`src/rtl/spiker_step_controller_if.sv`:
```
// Step-controller bus: reg-file start/abort/config/ack, core and writer handshakes.
// master = reg file/core/writer side, slave = controller; clk/rst stay outside.
interface spiker_step_controller_if #(
  parameter int STEP_W = 4
);
  logic              start_i;
  logic              abort_i;
  logic [STEP_W-1:0] n_steps_i;
  logic              core_done_i;
  logic              writer_ready_i;
  logic              sw_ack_i;
  logic              core_clear_o;
  logic              core_start_o;
  logic              sample_o;
  logic              busy_o;
  logic              frame_valid_o;
  logic              err_o;
  logic [STEP_W-1:0] step_cnt_o;

  modport master (
    output start_i, abort_i, n_steps_i,
    output core_done_i, writer_ready_i, sw_ack_i,
    input  core_clear_o, core_start_o, sample_o,
    input  busy_o, frame_valid_o, err_o, step_cnt_o
  );

  modport slave (
    input  start_i, abort_i, n_steps_i,
    input  core_done_i, writer_ready_i, sw_ack_i,
    output core_clear_o, core_start_o, sample_o,
    output busy_o, frame_valid_o, err_o, step_cnt_o
  );
endinterface

```
`src/rtl/spiker_step_controller.sv`:
```
// Sequences one spiking-core frame: clear, N x (start, wait done, sample), hold.
// Ports: clk_i, rst_ni (sync, active-low), bus (slave modport); outputs registered.
module spiker_step_controller #(
  parameter int STEP_W  = 4,
  parameter int TMO_W   = 16,
  parameter int TMO_CYC = 4096
) (
  input  logic                   clk_i,
  input  logic                   rst_ni,
  spiker_step_controller_if.slave bus
);
  typedef enum logic [2:0] {
    IDLE, CLEAR, STEP, BUSY, WAIT_WR, FRAME, ERR
  } state_e;

  localparam logic [TMO_W-1:0]  TMO_LAST = TMO_W'(TMO_CYC - 1);
  localparam logic [TMO_W-1:0]  TMO_ONE  = TMO_W'(1);
  localparam logic [STEP_W-1:0] STEP_ONE = STEP_W'(1);

  state_e            state_q, state_d;
  logic [STEP_W-1:0] step_cnt_q, step_cnt_d;
  logic [STEP_W-1:0] n_steps_q, n_steps_d;
  logic [TMO_W-1:0]  tmo_cnt_q, tmo_cnt_d;
  logic clear_q, clear_d;
  logic start_q, start_d;
  logic sample_q, sample_d;
  logic busy_q, busy_d;
  logic fv_q, fv_d;
  logic err_q, err_d;

  always_ff @(posedge clk_i) begin
    if (!rst_ni) begin
      state_q    <= IDLE;
      step_cnt_q <= '0;
      n_steps_q  <= '0;
      tmo_cnt_q  <= '0;
      clear_q    <= 1'b0;
      start_q    <= 1'b0;
      sample_q   <= 1'b0;
      busy_q     <= 1'b0;
      fv_q       <= 1'b0;
      err_q      <= 1'b0;
    end else begin
      state_q    <= state_d;
      step_cnt_q <= step_cnt_d;
      n_steps_q  <= n_steps_d;
      tmo_cnt_q  <= tmo_cnt_d;
      clear_q    <= clear_d;
      start_q    <= start_d;
      sample_q   <= sample_d;
      busy_q     <= busy_d;
      fv_q       <= fv_d;
      err_q      <= err_d;
    end
  end

  always_comb begin
    state_d    = state_q;
    step_cnt_d = step_cnt_q;
    n_steps_d  = n_steps_q;
    tmo_cnt_d  = tmo_cnt_q;
    unique case (state_q)
      IDLE: begin
        if (bus.start_i) begin
          if (bus.n_steps_i != '0) begin
            n_steps_d  = bus.n_steps_i;
            step_cnt_d = '0;
            state_d    = CLEAR;
          end else begin
            state_d = ERR;
          end
        end
      end
      CLEAR: state_d = STEP;
      STEP: begin
        tmo_cnt_d = '0;
        state_d   = BUSY;
      end
      BUSY: begin
        tmo_cnt_d = tmo_cnt_q + TMO_ONE;
        if (bus.core_done_i) begin
          state_d = WAIT_WR;
        end else if (tmo_cnt_q == TMO_LAST) begin
          state_d = ERR;
        end
      end
      WAIT_WR: begin
        if (bus.writer_ready_i) begin
          step_cnt_d = step_cnt_q + STEP_ONE;
          state_d = (step_cnt_d == n_steps_q) ? FRAME : STEP;
        end
      end
      FRAME: begin
        if (bus.sw_ack_i) begin
          state_d = IDLE;
        end
      end
      ERR: state_d = ERR;
      default: state_d = IDLE;
    endcase
    // Abort freezes the datapath too, so a same-cycle sample never counts.
    if (bus.abort_i) begin
      state_d    = IDLE;
      step_cnt_d = step_cnt_q;
      n_steps_d  = n_steps_q;
      tmo_cnt_d  = tmo_cnt_q;
    end
  end

  // Decoded from the next state so every flag lands with its state.
  always_comb begin
    clear_d  = (state_d == CLEAR);
    start_d  = (state_d == STEP);
    sample_d = (state_q == WAIT_WR) && bus.writer_ready_i
               && !bus.abort_i;
    busy_d   = (state_d == CLEAR) || (state_d == STEP)
               || (state_d == BUSY) || (state_d == WAIT_WR);
    fv_d     = (state_d == FRAME);
    err_d    = (state_d == ERR);
  end

  assign bus.core_clear_o  = clear_q;
  assign bus.core_start_o  = start_q;
  assign bus.sample_o      = sample_q;
  assign bus.busy_o        = busy_q;
  assign bus.frame_valid_o = fv_q;
  assign bus.err_o         = err_q;
  assign bus.step_cnt_o    = step_cnt_q;
endmodule

```
`src/flat_wrapper.sv`:
```
// flat-port wrapper written by rule: the top's interface ports become plain ports
module spiker_step_controller_flat 
#(
  parameter int STEP_W  = 4,
  parameter int TMO_W   = 16,
  parameter int TMO_CYC = 4096
)
  (clk_i, rst_ni, bus_start_i, bus_abort_i, bus_n_steps_i, bus_core_done_i, bus_writer_ready_i, bus_sw_ack_i, bus_core_clear_o, bus_core_start_o, bus_sample_o, bus_busy_o, bus_frame_valid_o, bus_err_o, bus_step_cnt_o);
  spiker_step_controller_if #(.STEP_W(STEP_W)) bus_i ();
  input  logic clk_i;
  input  logic rst_ni;
  input wire logic [$bits(bus_i.start_i)-1:0] bus_start_i;
  input wire logic [$bits(bus_i.abort_i)-1:0] bus_abort_i;
  input wire logic [$bits(bus_i.n_steps_i)-1:0] bus_n_steps_i;
  input wire logic [$bits(bus_i.core_done_i)-1:0] bus_core_done_i;
  input wire logic [$bits(bus_i.writer_ready_i)-1:0] bus_writer_ready_i;
  input wire logic [$bits(bus_i.sw_ack_i)-1:0] bus_sw_ack_i;
  output wire logic [$bits(bus_i.core_clear_o)-1:0] bus_core_clear_o;
  output wire logic [$bits(bus_i.core_start_o)-1:0] bus_core_start_o;
  output wire logic [$bits(bus_i.sample_o)-1:0] bus_sample_o;
  output wire logic [$bits(bus_i.busy_o)-1:0] bus_busy_o;
  output wire logic [$bits(bus_i.frame_valid_o)-1:0] bus_frame_valid_o;
  output wire logic [$bits(bus_i.err_o)-1:0] bus_err_o;
  output wire logic [$bits(bus_i.step_cnt_o)-1:0] bus_step_cnt_o;
  assign bus_i.start_i = bus_start_i;
  assign bus_i.abort_i = bus_abort_i;
  assign bus_i.n_steps_i = bus_n_steps_i;
  assign bus_i.core_done_i = bus_core_done_i;
  assign bus_i.writer_ready_i = bus_writer_ready_i;
  assign bus_i.sw_ack_i = bus_sw_ack_i;
  assign bus_core_clear_o = bus_i.core_clear_o;
  assign bus_core_start_o = bus_i.core_start_o;
  assign bus_sample_o = bus_i.sample_o;
  assign bus_busy_o = bus_i.busy_o;
  assign bus_frame_valid_o = bus_i.frame_valid_o;
  assign bus_err_o = bus_i.err_o;
  assign bus_step_cnt_o = bus_i.step_cnt_o;
  spiker_step_controller #(.STEP_W(STEP_W), .TMO_W(TMO_W), .TMO_CYC(TMO_CYC)) u_core (.clk_i(clk_i), .rst_ni(rst_ni), .bus(bus_i));
endmodule
```
`config.mk`:
```
export PLATFORM = asap7
export DESIGN_NAME = spiker_step_controller_flat
export DESIGN_NICKNAME = d
export VERILOG_FILES = /design/src/rtl/spiker_step_controller_if.sv /design/src/rtl/spiker_step_controller.sv /design/src/flat_wrapper.sv
export SDC_FILE = /design/constraint.sdc
export NUM_CORES = 1
export LEC_CHECK = 0
export ABC_CLOCK_PERIOD_IN_PS = 290
export BUFFER_PORTS_ARGS = -buffer_cell BUFx4_ASAP7_75t_R
export CELL_PAD_IN_SITES_DETAIL_PLACEMENT = 0
export CELL_PAD_IN_SITES_GLOBAL_PLACEMENT = 2
export CORE_UTILIZATION = 38
export CORNER = BC
export DETAILED_ROUTE_END_ITERATION = 16
export GPL_TIMING_DRIVEN = 0
export MAX_ROUTING_LAYER = M5
export PLACE_DENSITY_LB_ADDON = 0.1
export SLEW_MARGIN = 25
export SYNTH_ARGS = -nofsm -noshare
export SYNTH_HDL_FRONTEND = slang
export SYNTH_SLANG_ARGS = --single-unit
export TNS_END_PERCENT = 100
```
`constraint.sdc`:
```
# times in ps, capacitances in fF
create_clock -name clk_i -period 290 [get_ports clk_i]
set_input_delay 0 -clock clk_i [delete_from_list [all_inputs] [get_ports clk_i]]
set_output_delay 0 -clock clk_i [all_outputs]
set_load 5 [all_outputs]
```
==> results by group, run 1 <==
Route
  • Iteration-0 DRC count of the detailed router: 23
  • Total number of vias: 1842
  • DR DRC count: 0
  • Pre-antenna DRT Iters: 2
  • Via density per instance: 6.120
  • ANT nets after route: 0
  • Routed wire per std cell: 1.578 um
  • Drt total wl: 475 um

Global route
  • First-pass GRT wire length: 801 um
  • Total GRT Usage: 7.893%
  • Largest net degree at the start of global routing: 11
  • Vias in the first global route: 1914
  • GRT Residual Overflow: 0

Synthesis
  • Synth Warn #: 1
  • Area contributors post-synth: DFFHQNx1, OR3x1, XOR2x2
  • Syn nets: 210
  • Post-Syn Area: 25.53 um^2
  • Syn_area_per_cell: 0.1283 um^2
  • Top cell type's share of synthesized area: 37.69%
  • #FFs+latches synth: 33
  • Post-synthesis sequential area ratio: 37.69%
  • Area leader, netlist: DFFHQNx1
  • Netlist cell types: 26
  • Post-Syn Instances: 199

Min path
  • Worst min-delay path class: primary input to flip-flop
  • Hold Crit Start: bus_abort_i

Worst setup path
  • Critical path startpoint: u_core.state_q[2]$_SDFF_PN0_
  • WS Path Type: flip-flop to flip-flop
  • CP arrival: 272 ps
  • CP max-delay cell: DFFHQNx1
  • Startpoint types: flip-flop
  • CP Cell Sequence: INVx1, OR3x1, OR5x1, OR3x1, XOR2x2, AND2x4
  • CP Data Required Time: 320 ps
  • Most used cell, CP: OR3x1
  • CP Capture Type: flip-flop
  • Worst-path maximum fanout: 8
  • Largest stage delay on the critical path: 55 ps
  • Worst R2R Start: u_core.state_q[2]$_SDFF_PN0_

Timing
  • Final Hold Fails: 0
  • Max-slew violations: 0
  • F_max: 4132 MHz
  • Crit path time final: 242.0 ps
  • Worst hold margin: 1.373 ps
  • Setup Viol. Count Final: 0
  • Fin crit share: 83.45%
  • Worst rel slew slack: 85.87%
  • Setup Skew: 2.742 ps
  • RSZ-0062 raised after global routing: no
  • TNS Setup: 0 ps
  • Slew @ Worst Pin: 45.20 ps

Floorplanning
  • Number of cell rows: 30
  • Core ar.: 66.05 um^2
  • Die area: 104.0 um^2
  • Starting Density: 38.65%
  • Die height: 10.20 um
  • IO Count: 21
  • Chip width: 10.20 um

Pwr
  • Maximum VDD drop: 1784 uV
  • Reg power frac: 55.6%
  • Leak pwr: 19.72 nW
  • Pwr Density: 10260 nW/um^2
  • Int Pwr: 0.2351 mW
  • Clock Power Share: 29.6%
  • Sw frac: 25.92%
  • Sw Pwr: 0.08225 mW
  • Combinational group share of total power: 14.8%

Run status
  • Outcome: complete, no violations

Clock tree
  • Resize count post-CTS: 0
  • Clk slew on worst S/H paths: 22 ps
  • TritonCTS buffer count: 5
  • Clk sinks: 33
  • Root buffer cell: BUFx2
  • H-Tree Depth: 2
  • Worst skew pair latency: 38 ps
  • Maximum buffer depth of the clock tree: 2
  • TritonCTS clock tree: done

Placed design
  • GP Congestion: 0.5406
  • # port buffers: 20
  • Cell Count Post-Placement: 279
  • Hpwl dp: 355.5 um

Layout
  • Area grow syn2layout: 21.13%
  • N_diodes: 0
  • Share of cells above drive strength 1: 41.49%
  • Most frequent cells in the layout: DFFHQNx1, BUFx2, BUFx4
  • Most common cell after layout, fill and taps aside: DFFHQNx1
  • Layout filler cell count: 358
  • Nets: 251
  • Finished Layout Cells: 301

Flow run
  • Max-cap violations: 0
-- power groups by stage --
stage / combinational, mW / sequential, mW / clock, mW
floorplan: 0.0317 / 0.183 / 0
finish: 0.0469 / 0.176 / 0.0941
global placement: 0.0423 / 0.183 / 0
global route: 0.0488 / 0.177 / 0.0992
CTS: 0.0468 / 0.177 / 0.0953
detailed placement: 0.0426 / 0.184 / 0
-- worst paths after layout --
kind / end / slack [ps] / depth (start not counted)
setup / recovery: u_core.tmo_cnt_q[15]$_SDFFE_PN0P_ / 48 / 6
hold / removal: u_core.bus.frame_valid_o$_SDFF_PN0_ / 1 / 4
setup reg to reg: u_core.tmo_cnt_q[15]$_SDFFE_PN0P_ / 48 / 6
hold reg to reg: u_core.tmo_cnt_q[5]$_SDFFE_PN0P_ / 46 / 2
-- cells in the mapped netlist (all sizes together) --
cell type,count
DFFHQN,33
OR3,18
INV,17
AND2,16
AND3,16
NAND2,14
OA21,11
XOR2,9
BUF,8
NOR2,8
OA211,6
OAI21,6
OR4,6
AND4,5
AO21,5
AOI21,5
OR2,5
AND5,2
NAND3,2
NOR3,2
XNOR2,2
AO31,1
AO32,1
OR5,1
-- kinds of logic (layout without fill, tap and decap cells) --
| family | after synthesis | in the layout | synth area share (%) |
|---|---|---|---|
| simple gates | 95 | 95 | 34.89 |
| compound gates | 35 | 35 | 15.25 |
| flops | 33 | 33 | 37.69 |
| buf+inv | 25 | 67 | 5.254 |
| xor+xnor | 11 | 11 | 6.910 |
-- area by class of cell --
| cell class | instances | area, um^2 | area share, % |
|---|---|---|---|
| flip-flops and latches | 33 | 9.623 | 31.12 |
| repair buffers | 34 | 3.062 | 9.901 |
| multi-input cells | 141 | 14.57 | 47.10 |
| clock buffers | 8 | 0.5832 | 1.886 |
| plain buffers | 8 | 0.5978 | 1.933 |
| inverters | 17 | 0.7436 | 2.405 |
| well taps | 60 | 1.750 | 5.658 |
-- registers in the layout (all words and copies together), names as in the netlist --
register,count
u_core.bus.core_start_o,1
u_core.bus.core_clear_o,1
u_core.bus.err_o,1
u_core.bus.busy_o,1
u_core.bus.frame_valid_o,1
u_core.tmo_cnt_q,16
u_core.bus.sample_o,1
u_core.state_q,3
u_core.bus.step_cnt_o,4
u_core.n_steps_q,4
-- repair_timing --
action                                 4_1_cts  5_1_grt
endpoints found under the hold margin       17        0
hold buffers                                14        0
setup buffers                                0        0
-- per-stage QoR --
step | setup WS (ps) | utilization [%] | instance area [um^2] | total power, mW
floorplan | 66.20 | - | 25.53 | 0.2148
global placement | 49.12 | 44.39 | 29.32 | 0.2257
finish | 48.00 | 46.82 | 30.92 | 0.3174
CTS | 50.28 | 46.82 | 30.92 | 0.3186
global route | 43.68 | 46.82 | 30.92 | 0.3247
detailed placement | 48.73 | 44.39 | 29.32 | 0.2261
-- layer usage --
| metal | up-vias | wire, um | part of all wire [%] | GRT usage [%] |
|---|---|---|---|---|
| M7 | - | 0 | 0 | - |
| M6 | 0 | 0 | 0 | - |
| M5 | 0 | 19 | 4.0 | 2.393 |
| M4 | 20 | 26 | 5.5 | 1.613 |
| M3 | 74 | 251 | 53 | 13.81 |
| M2 | 982 | 178 | 37 | 11.39 |
| M1 | 766 | - | - | - |
-- critical path, delay by kind of cell, from the launching register on --
family,cells,cell delay (ps)
buffers and inverters,1,22
flip-flops,1,55
AND/OR/NAND/NOR,4,128
XOR/XNOR,1,27
Power figures use the tool's default switching activity.
==> run 2, diff against run 1 <==
--- a/config.mk
+++ b/config.mk
@@ -5,11 +5,12 @@
 export SDC_FILE = /design/constraint.sdc
 export NUM_CORES = 1
 export LEC_CHECK = 0
-export ABC_CLOCK_PERIOD_IN_PS = 290
+export ABC_AREA = 1
+export ABC_CLOCK_PERIOD_IN_PS = 200
 export BUFFER_PORTS_ARGS = -buffer_cell BUFx4_ASAP7_75t_R
 export CELL_PAD_IN_SITES_DETAIL_PLACEMENT = 0
 export CELL_PAD_IN_SITES_GLOBAL_PLACEMENT = 2
-export CORE_UTILIZATION = 38
+export CORE_UTILIZATION = 34
 export CORNER = BC
 export DETAILED_ROUTE_END_ITERATION = 16
 export GPL_TIMING_DRIVEN = 0
==> constraint.sdc (replaced) <==
# times in ps, capacitances in fF
create_clock -name clk_i -period 200 [get_ports clk_i]
set_input_delay 0 -clock clk_i [delete_from_list [all_inputs] [get_ports clk_i]]
set_output_delay 0 -clock clk_i [all_outputs]
set_load 5 [all_outputs]
==> results by group, run 2 <==
Run status
  • Outcome: finished with violations
  • Failing checks: setup timing

Worst setup path
  • Startpoint types: flip-flop
  • WS Path Type: flip-flop to flip-flop
  • CP max-delay cell: DFFHQNx1
  • CP Cell Sequence: BUFx6f, NOR2x2, NAND2x2, NAND2x1, AOI21x1, NOR2x1, OAI21x1, BUFx3, NAND3x1, AOI21x1, INVx1, NOR2x1, AND2x4
  • Worst-path maximum fanout: 7
  • CP arrival: 242 ps
  • Largest stage delay on the critical path: 42 ps
  • CP Capture Type: flip-flop
  • CP Data Required Time: 231 ps

Floorplanning
  • Core ar.: 79.87 um^2
  • Starting Density: 34.45%
  • Die height: 11.00 um
  • Die area: 120.9 um^2
  • IO Count: 21
  • Chip width: 11.00 um
  • Number of cell rows: 33

Layout
  • Max reg flops: 16
  • Layout filler cell count: 443
  • Most common cell after layout, fill and taps aside: INVx1
  • Share of cells above drive strength 1: 38.26%
  • Nets: 308
  • Finished Layout Cells: 364
  • Area grow syn2layout: 30.10%
  • Top reg by flops: u_core.tmo_cnt_q
  • Layout Utilization: 44.82%
  • Most frequent cells in the layout: INVx1, NAND2x1, DFFHQNx1
  • Finished Cell Area: 35.79 um^2
  • N_diodes: 0

Clock tree
  • Maximum buffer depth of the clock tree: 2
  • H-Tree Depth: 2
  • Root buffer cell: BUFx2
  • TritonCTS clock tree: done
  • TritonCTS buffer count: 5
  • Worst skew pair latency: 38 ps
  • Clk slew on worst S/H paths: 24 ps
  • Clk sinks: 33

Synthesis
  • Count leader, synth: INVx1
  • Post-synthesis sequential area ratio: 34.98%
  • Ys async rst share: 0%
  • Synth Warn #: 1
  • Area contributors post-synth: DFFHQNx1, NAND2x1, AND3x1
  • Main synth FF type: DFFHQNx1
  • #FFs+latches synth: 33
  • Post-Syn Instances: 234
  • Top cells by count, synth: INVx1, DFFHQNx1, NAND2x1
  • Syn_area_per_cell: 0.1176 um^2
  • Area leader, netlist: DFFHQNx1
  • Netlist cell types: 28
  • Top cell type's share of synthesized area: 34.98%
  • Post-Syn Area: 27.51 um^2
  • Syn nets: 245

Route
  • Iteration-0 DRC count of the detailed router: 13
  • Wire length on M2: 227 um
  • DR DRC count: 0
  • Via density per instance: 5.382
  • Pre-antenna DRT Iters: 3
  • WL M4: 19 um
  • M3 wire length: 235 um
  • Total number of vias: 1959
  • ANT nets after route: 0
  • Drt total wl: 496 um
  • Max Used Layer: M5
  • Routed wire per std cell: 1.363 um

Timing
  • Worst rel slew slack: 79.99%
  • Fin crit share: 105.5%
  • Slew @ Worst Pin: 64.03 ps
  • Worst hold margin: 2.577 ps
  • Max-slew violations: 0
  • RSZ-0062 raised after global routing: yes
  • Setup Skew: 3.150 ps
  • Final Hold Fails: 0
  • Setup Viol. Count Final: 5
  • TNS Setup: -37.45 ps
  • F_max: 4738 MHz
  • Final WS setup: -11.07 ps
  • Crit path time final: 211.1 ps

Pwr
  • Overall power: 0.5571 mW
  • Pwr Density: 15560 nW/um^2
  • Maximum VDD drop: 3793 uV
  • Leak pwr: 23.83 nW

Placed design
  • Cell Count Post-Placement: 320
  • Placement Cell Area: 31.83 um^2
  • DP Worst Slack: -16.65 ps
  • Hpwl dp: 368.2 um
  • GP Congestion: 0.5602
  • # port buffers: 20

Global route
  • GRT Residual Overflow: 0
  • First-pass GRT wire length: 817 um
  • Vias in the first global route: 1839
  • Total GRT Usage: 6.829%
  • Largest net degree at the start of global routing: 11

Flow run
  • Max-cap violations: 0

Min path
  • Worst min-delay path class: primary input to flip-flop
## run 2: cell count changes in the layout (fill, tap and decap cells not counted), sizes merged, moves of 8 or more
cell / delta
INV: +30
BUF: +21
NAND2: +21
OR3: -18
AO21: +9
NOR2: +9
XOR2: -8
## run 2: timing repair
item / CTS / global route
setup buffers: 9 / 12
hold endpoints to repair: 15 / 0
resized for setup: 4 / 1
endpoints found under the setup margin: 8 / 10
gates cloned: 0 / 0
hold buffers: 15 / 0
pin swaps: 14 / 12
## run 2: per-layer routing
layer | global-route usage (%) | up-vias
M4 | 1.785 | 18
M7 | - | -
M3 | 9.954 | 54
M2 | 12.34 | 1012
M1 | - | 875
M6 | - | 0
M5 | 1.511 | 0
## run 2: final cells by class
cell class	instances	area (um^2)	area share [%]
repair buffers	56	4.972	13.89
multi-input cells	147	15.43	43.10
inverters	47	2.158	6.029
clock buffers	8	0.8311	2.322
well taps	66	1.925	5.377
flip-flops and latches	33	9.667	27.01
plain buffers	7	0.8165	2.281
## run 2: path summary, 6_finish.rpt
kind,startpoint,to,slack [ps],cells after the start
setup / recovery,u_core.bus.step_cnt_o[0]$_SDFFE_PN0P_,u_core.bus.frame_valid_o$_SDFF_PN0_,-11,13
hold / removal,bus_abort_i,u_core.state_q[2]$_SDFF_PN0_,3,4
setup reg to reg,u_core.bus.step_cnt_o[0]$_SDFFE_PN0P_,u_core.bus.frame_valid_o$_SDFF_PN0_,-11,13
hold reg to reg,u_core.tmo_cnt_q[3]$_SDFFE_PN0P_,u_core.tmo_cnt_q[3]$_SDFFE_PN0P_,41,1
## run 2: power breakdown
group / leakage [nW] / total (mW) / switching, mW / internal [mW]
Sequential: 5.55 / 0.263 / 0.00643 / 0.256
Clock: 0.620 / 0.182 / 0.0911 / 0.0913
Combinational: 17.7 / 0.112 / 0.0583 / 0.0536
Total: 23.8 / 0.557 / 0.156 / 0.401
## run 2: kinds of logic after synthesis
group	count (synthesis)	synth area share [%]
AOI/OAI and AO/OA	49	19.66
xor gates and xnor gates	2	1.166
buffers and inverters	54	10.02
DFF	33	34.98
and+or+nand+nor	96	34.18
## run 2: critical path, delay by kind of cell, from the launching register on
family / cells / cell delay, ps
AOI/OAI and AO/OA: 3 / 41
buffers and inverters: 3 / 43
DFF: 1 / 42
and+or+nand+nor: 7 / 76
